[config.mk]
export PLATFORM = asap7
export DESIGN_NAME = hd_beat_sequencer
export DESIGN_NICKNAME = d
export VERILOG_FILES = /design/src/rtl/hd_cpu_pkg.sv /design/src/rtl/hd_beat_sequencer.sv
export SDC_FILE = /design/constraint.sdc
export NUM_CORES = 1
export LEC_CHECK = 0
export ABC_CLOCK_PERIOD_IN_PS = 279
export BUFFER_PORTS_ARGS = -buffer_cell BUFx2_ASAP7_75t_R
export CORE_ASPECT_RATIO = 0.8
export CORE_UTILIZATION = 53
export CORNER = BC
export CTS_CLUSTER_DIAMETER = 40
export DETAILED_ROUTE_END_ITERATION = 7
export GPL_TIMING_DRIVEN = 0
export PLACE_DENSITY_LB_ADDON = 0.3
export SLEW_MARGIN = 25
export SYNTH_ARGS = -nofsm -noshare
export SYNTH_HDL_FRONTEND = slang
export SYNTH_SLANG_ARGS = --single-unit
[constraint.sdc]
# times in ps, capacitances in fF
create_clock -name T3 -period 279 [get_ports T3]
set_clock_uncertainty 15 [all_clocks]
set_input_delay 69.75 -clock T3 [delete_from_list [all_inputs] [get_ports T3]]
set_output_delay 69.75 -clock T3 [all_outputs]
set_load 0.5 [all_outputs]
[src/rtl/hd_cpu_pkg.sv]
// Shared HD-CPU control-unit types: beat states, one-hot beat codes and
// console mode switch encodings.
package hd_cpu_pkg;

  localparam int unsigned W_WIDTH  = 3;
  localparam int unsigned SW_WIDTH = 3;

  typedef enum logic [1:0] {
    IDLE = 2'd0,
    B1   = 2'd1,
    B2   = 2'd2,
    B3   = 2'd3
  } beat_e;

  localparam logic [W_WIDTH-1:0] W_IDLE = 3'b000;
  localparam logic [W_WIDTH-1:0] W_B1   = 3'b001;
  localparam logic [W_WIDTH-1:0] W_B2   = 3'b010;
  localparam logic [W_WIDTH-1:0] W_B3   = 3'b100;

  localparam logic [SW_WIDTH-1:0] SW_RUN       = 3'b000;
  localparam logic [SW_WIDTH-1:0] SW_WRITE_MEM = 3'b001;
  localparam logic [SW_WIDTH-1:0] SW_READ_MEM  = 3'b010;
  localparam logic [SW_WIDTH-1:0] SW_READ_REG  = 3'b011;
  localparam logic [SW_WIDTH-1:0] SW_WRITE_REG = 3'b100;

  function automatic logic [W_WIDTH-1:0] beat_to_w(input beat_e b);
    case (b)
      B1:      beat_to_w = W_B1;
      B2:      beat_to_w = W_B2;
      B3:      beat_to_w = W_B3;
      default: beat_to_w = W_IDLE;
    endcase
  endfunction

endpackage

[src/rtl/hd_beat_sequencer.sv]
// Beat sequencer for the hardwired HD-CPU control unit: drives the one-hot
// beat vector W, owns the console flag ST0 and counts completed machine cycles.
module hd_beat_sequencer
  import hd_cpu_pkg::*;
#(
  parameter int unsigned CNT_W = 8
) (
  input  logic                T3,
  input  logic                CLR,
  input  logic                QD,
  input  logic [SW_WIDTH-1:0] SW,
  input  logic                STEP,
  input  logic                SHORT,
  input  logic                LONG,
  input  logic                STOP,
  input  logic                SST0,
  output logic [W_WIDTH-1:0]  W,
  output logic                ST0,
  output logic                RUN,
  output logic [CNT_W-1:0]    CYC
);

  beat_e               r_state;
  logic [W_WIDTH-1:0]  r_w;
  logic                r_st0;
  logic                r_run;
  logic [CNT_W-1:0]    r_cyc;
  logic                r_qd_prev;
  logic [SW_WIDTH-1:0] r_sw_prev;

  beat_e               w_state_nxt;
  logic                w_st0_nxt;
  logic [CNT_W-1:0]    w_cyc_nxt;
  logic                w_eoc;
  logic                w_qd_rise;
  logic                w_sw_chg;

  assign w_qd_rise = QD & ~r_qd_prev;
  assign w_sw_chg  = (SW != r_sw_prev);

  // State register; W and RUN are registered from the next state.
  always_ff @(posedge T3) begin
    if (CLR) begin
      r_state   <= IDLE;
      r_w       <= W_IDLE;
      r_st0     <= 1'b0;
      r_run     <= 1'b0;
      r_cyc     <= '0;
      r_qd_prev <= QD;
      r_sw_prev <= SW;
    end else begin
      r_state   <= w_state_nxt;
      r_w       <= beat_to_w(w_state_nxt);
      r_st0     <= w_st0_nxt;
      r_run     <= (w_state_nxt != IDLE);
      r_cyc     <= w_cyc_nxt;
      r_qd_prev <= QD;
      r_sw_prev <= SW;
    end
  end

  // Next-state: SW change beats everything, then cycle end/advance, then start.
  always_comb begin
    w_state_nxt = r_state;
    w_st0_nxt   = r_st0;
    w_cyc_nxt   = r_cyc;
    w_eoc       = 1'b0;
    if (w_sw_chg) begin
      w_state_nxt = IDLE;
      w_st0_nxt   = 1'b0;
    end else begin
      case (r_state)
        IDLE: begin
          if (w_qd_rise) begin
            w_state_nxt = B1;
            w_cyc_nxt   = '0;
          end
        end
        B1: begin
          if (SHORT) w_eoc = 1'b1;
          else       w_state_nxt = B2;
        end
        B2: begin
          if (!LONG) w_eoc = 1'b1;
          else       w_state_nxt = B3;
        end
        B3:      w_eoc = 1'b1;
        default: w_state_nxt = IDLE;
      endcase
      if (w_eoc) begin
        w_state_nxt = (STOP || STEP) ? IDLE : B1;
        if (SST0) w_st0_nxt = 1'b1;
        if (r_cyc != {CNT_W{1'b1}}) w_cyc_nxt = r_cyc + CNT_W'(1);
      end
    end
  end

  assign W   = r_w;
  assign ST0 = r_st0;
  assign RUN = r_run;
  assign CYC = r_cyc;

endmodule

Word-level counts from Yosys, hierarchy flattened
Cells that the tools add are included.

storage, ports and cells
  register bits = 19
  bits of input ports = 11
  output and inout port bits = 13
  logic and storage cells = 39

operators by class
  $add $sub $neg = 1
  equality and inequality tests = 8
  mux-type cells = 16
  bitwise operators = 2
  reductions and logical operators = 5

operators with widths
  cell                                                              number
  8-bit two-way mux                                                 4
  2-bit two-way mux                                                 5
  3-bit one-hot mux with 3 select lines                             1
  8-bit by 1-bit adder with 8-bit output (second input constant)    1
  2-bit == test (second input constant)                             4
  8-bit != test (second input constant)                             1
  2-bit one-hot mux with 3 select lines                             1
  2-bit by 1-bit == test with 1-bit output (second input constant)  2
  1-bit two-way mux                                                 4
  3-bit != test                                                     1
  1-bit one-hot mux with 3 select lines                             1
  2-bit logical NOT                                                 1
  2-bit AND reduction                                               1
  2-bit nonzero test                                                1
  2-bit OR reduction                                                1
  1-bit AND                                                         1
  1-bit logical OR                                                  1
  1-bit inverter                                                    1

Logic depth before layout (Yosys ltp)
  depth in word-level cells = 8
  mapped depth = 5

Least setup slack after synthesis
No wires, ideal clock.

  kind = input port to flip-flop
  start point = input port SW[2]
  end point = register r_cyc[7], in the netlist CYC[7]
  library setup time = 15.0 ps
  arrival time = 167.9 ps
  setup slack = 81.0 ps
  stages = 5
  buffers on the path = 1
  cell sequence = XNOR2x2 -> NOR3x1 -> BUFx4f -> AND4x1 -> OA21x2

between the ends
  longest elaborated chain between the ends = 1

RTL lines
  item                    line                     text
  start: declaration      hd_beat_sequencer.sv:11  input logic [SW_WIDTH-1:0] SW,
  3-bit != test           hd_beat_sequencer.sv:39  assign w_sw_chg = (SW != r_sw_prev);
  end signal: assignment  hd_beat_sequencer.sv:56  r_cyc <= w_cyc_nxt;
  end: declaration        hd_beat_sequencer.sv:27  logic [CNT_W-1:0] r_cyc;

No other way between the ends.
A chain may end at the register's enable or synchronous reset.

Final worst setup path
  start point = register r_cyc[1], in the netlist CYC[1]
  end point = register r_cyc[6], in the netlist CYC[6]

between the ends
  longest elaborated chain between the ends = 3
  elaborated cells on any way between the ends = 4
  those cells by class = 1 x add/sub; 1 x eq/ne; 2 x mux

RTL lines
  item                                                                     line                     text
  8-bit by 1-bit adder with 8-bit output or 8-bit != test (tied branches)  hd_beat_sequencer.sv:93  if (r_cyc != {CNT_W{1'b1}}) w_cyc_nxt = r_cyc + CNT_W'(1);
  8-bit two-way mux *                                                      hd_beat_sequencer.sv:93
  8-bit two-way mux *                                                      hd_beat_sequencer.sv:90  if (w_eoc) begin

Mark *: on every way between the ends. The rest lies on a longest branch, timed or not.

==> flow_metrics.py <==
metrics = {
    "clock_network": {
        "cts_tree": "built",
        "hold_buffers": 0,
        "cts.clk_slew.worst_paths_ps": 27,
        "cts_buffers": 3,
        "htreeDepth": 1,
        "ctsResizeCount": 0,
        "insertion_delay_ps": 35,
        "numClockSinks": 19,
        "cts-root-buf": "BUFx2",
        "postCtsSetupRepairBufs": 0,
        "clk_path_buf_depth": 2,
    },
    "cells_and_area": {
        "seq_area_um2": 5.540,
        "syn2layout_area_growth_pct": 23.26,
        "multi_input_area_um2": 7.261,
        "fin_cells": 163,
        "diodes": 0,
        "fill_cells": 119,
        "final_nets": 143,
        "drive_above_1_share_pct": 42.75,
    },
    "timing": {
        "max_freq_mhz": 4762,
        "worst_pin_slew_ps": 60.50,
        "fin_setup_tns_ps": 0,
        "max_slew_margin_pct": 81.09,
        "setup_viol": 0,
        "maxSlewViolCount": 0,
        "finalHoldViolCount": 0,
        "layout_min_cycle_time_ps": 210.0,
        "timing.final.crit_share_pct": 75.27,
        "rsz0062_at_grt": "no",
    },
    "detailed_routing": {
        "firstDrtPassIters": 1,
        "m3_length_um": 114,
        "wl_um": 248,
        "initialDrtViolationCount": 0,
        "dr_total_vias": 1083,
        "wl_m2_um": 96,
        "wire_per_inst_um": 1.521,
        "viasPerCell": 6.644,
        "drcViolationCount": 0,
        "wl_m4_um": 24,
        "antenna_left": 0,
    },
    "placed_design": {
        "place.gp.congestion": 0.4733,
        "numPortBuffers": 23,
        "dp_hpwl_um": 195.3,
        "post-place-cells": 159,
    },
    "setup_path": {
        "cp_data_arrival_time_ps": 223,
        "rr_startpoint": "CYC[1]",
        "r2r_setup_slack_ps": 69,
        "critPathLaunch": "CYC[1]",
        "startpoint_type": "flip-flop",
        "ff2ff_path_depth": 4,
        "timing.rr.end": "CYC[6]",
        "crit_path_end": "CYC[6]",
        "worst_ep_required_time_ps": 292,
        "critPathCaptureType": "flip-flop",
        "worstSetupPathType": "flip-flop to flip-flop",
        "worstPathMaxFanout": 7,
    },
    "die": {
        "die_w_um": 7.754,
        "start_util_pct": 56.78,
        "ios": 24,
        "die-area_um2": 51.20,
        "core-area_um2": 24.73,
        "fp-row-count": 16,
        "die_h_um": 6.603,
    },
    "grt": {
        "grt_pass1_vias": 979,
        "grt_pass1_wl_um": 391,
        "grt_overflow": 0,
        "grt_usage_pct": 6.175,
        "grt_max_degree": 13,
    },
    "synthesis": {
        "synthArstFlopShare_pct": 0,
        "netlist_area_um2": 14.04,
        "synth_top_flop_cell": "DFFHQNx1",
        "netlist.area_leader.share_pct": 39.46,
        "synth_cells": 104,
        "ys_top_cells_by_area": "DFFHQNx1, INVx1, AO21x1",
        "yosysSeqAreaShare_pct": 39.46,
        "syn_area_per_cell_um2": 0.1350,
        "syn_nets": 115,
        "yosysTopAreaCell": "DFFHQNx1",
        "ys_ff_latch": 19,
        "yosysWarnings": 1,
        "synth_cell_type_count": 32,
    },
    "pwr": {
        "power.density_nw_per_um2": 13050,
        "p_leak_nw": 10.89,
        "peakVddDrop_v": 0.01079,
    },
    "flow_run": {
        "cap_violations": 0,
    },
    "outcome": {
        "outcome": "finished, final reports clean",
    },
    "min_path": {
        "min_path_type": "input pin to flip-flop",
    },
}
==> cell usage after synthesis, drive strengths merged (3+ instances only) <==
| cell | count |
|---|---|
| DFFHQN | 19 |
| XNOR2 | 3 |
| OR3 | 5 |
| NOR2 | 3 |
| OR4 | 3 |
| AO21 | 8 |
| OA21 | 4 |
| AND2 | 6 |
| BUF | 3 |
| AND3 | 5 |
| AOI211 | 4 |
| INV | 18 |
| AND5 | 3 |
| OR2 | 3 |
==> power by group <==
part	total, W	switching (W)	internal, W
registers	0.000105	0.00000156	0.000103
clock network	0.0000980	0.0000357	0.0000623
logic	0.0000231	0.0000119	0.0000112
==> per-stage QoR <==
stage                     hold slack [ps]  power (W)  setup WS [ps]  area [µm²]  util, %
after floorplan                     28.44  0.0001251          81.01       14.04        -
after global routing                16.23  0.0002294          66.75       17.31    69.99
after global placement              30.51  0.0001315          62.46       16.65    67.33
after detailed placement            32.48  0.0001317          60.83       16.65    67.33
after CTS                           17.84  0.0002262          71.54       17.31    69.99
final                               18.31  0.0002259          69.00       17.31    69.99
==> worst max-delay path, cell delays in order, from the launching register on <==
cell      delay (ps)
DFFHQNx1          57
OR5x1             45
OR4x2             40
NAND3x1           20
OA211x2           24
==> sequential cells by signal, indices dropped and copies added (netlist names) <==
signal and count:
CYC 8, RUN 1, ST0 1, W 3, r_qd_prev 1, r_state 2, r_sw_prev 3
==> cell type report <==
| cell class | count | share of cell area, % |
|---|---|---|
| buffer | 3 | 2.190 |
| inverter | 18 | 4.971 |
| timing repair buffer | 23 | 9.688 |
| multi-input combinational | 64 | 41.95 |
| clock buffer | 4 | 3.791 |
| tap | 32 | 5.392 |
| sequential | 19 | 32.01 |
==> worst min path at each step <==
stage            from           end  slack [ps]  cells past startpoint
2_1_floorplan  CYC[3]        CYC[3]          28                      1
3_3_place_gp   CYC[3]        CYC[3]          31                      1
3_5_place_dp   CYC[3]        CYC[3]          32                      1
4_1_cts         SW[2]  r_sw_prev[2]          18                      1
5_1_grt         SW[2]  r_sw_prev[2]          16                      1
6_report        SW[2]  r_sw_prev[2]          18                      1
==> cell families after synthesis <==
family                    after synthesis  synth area share (%)
DFF                                    19                 39.46
and+or+nand+nor                        36                 25.96
buffers and inverters                  21                 8.827
AOI/OAI and AO/OA                      25                 22.33
xor gates and xnor gates                3                 3.427
==> layer usage <==
metal | part of all wire, % | global-route usage [%] | vias to the layer above
M1 | - | - | 417
M2 | 39 | 12.61 | 583
M3 | 46 | 11.96 | 66
M4 | 9.7 | 3.287 | 17
M5 | 4.4 | 2.524 | 0
M6 | 0 | 0 | 0
M7 | 0 | 0 | -
==> cell usage in the layout (no fill, tap or decap), types with 3 or more instances in the layout <==
cell type / Yosys / routed
BUFx2: 0 / 26
XNOR2x2: 3 / 3
AND3x1: 5 / 5
AOI211x1: 4 / 4
DFFHQNx1: 19 / 19
OA21x2: 4 / 4
AND2x2: 6 / 6
AND5x1: 3 / 3
AO21x1: 8 / 8
INVx1: 17 / 17
NOR2x1: 3 / 3
OR3x1: 3 / 3
(Power assumes the default switching activity.)
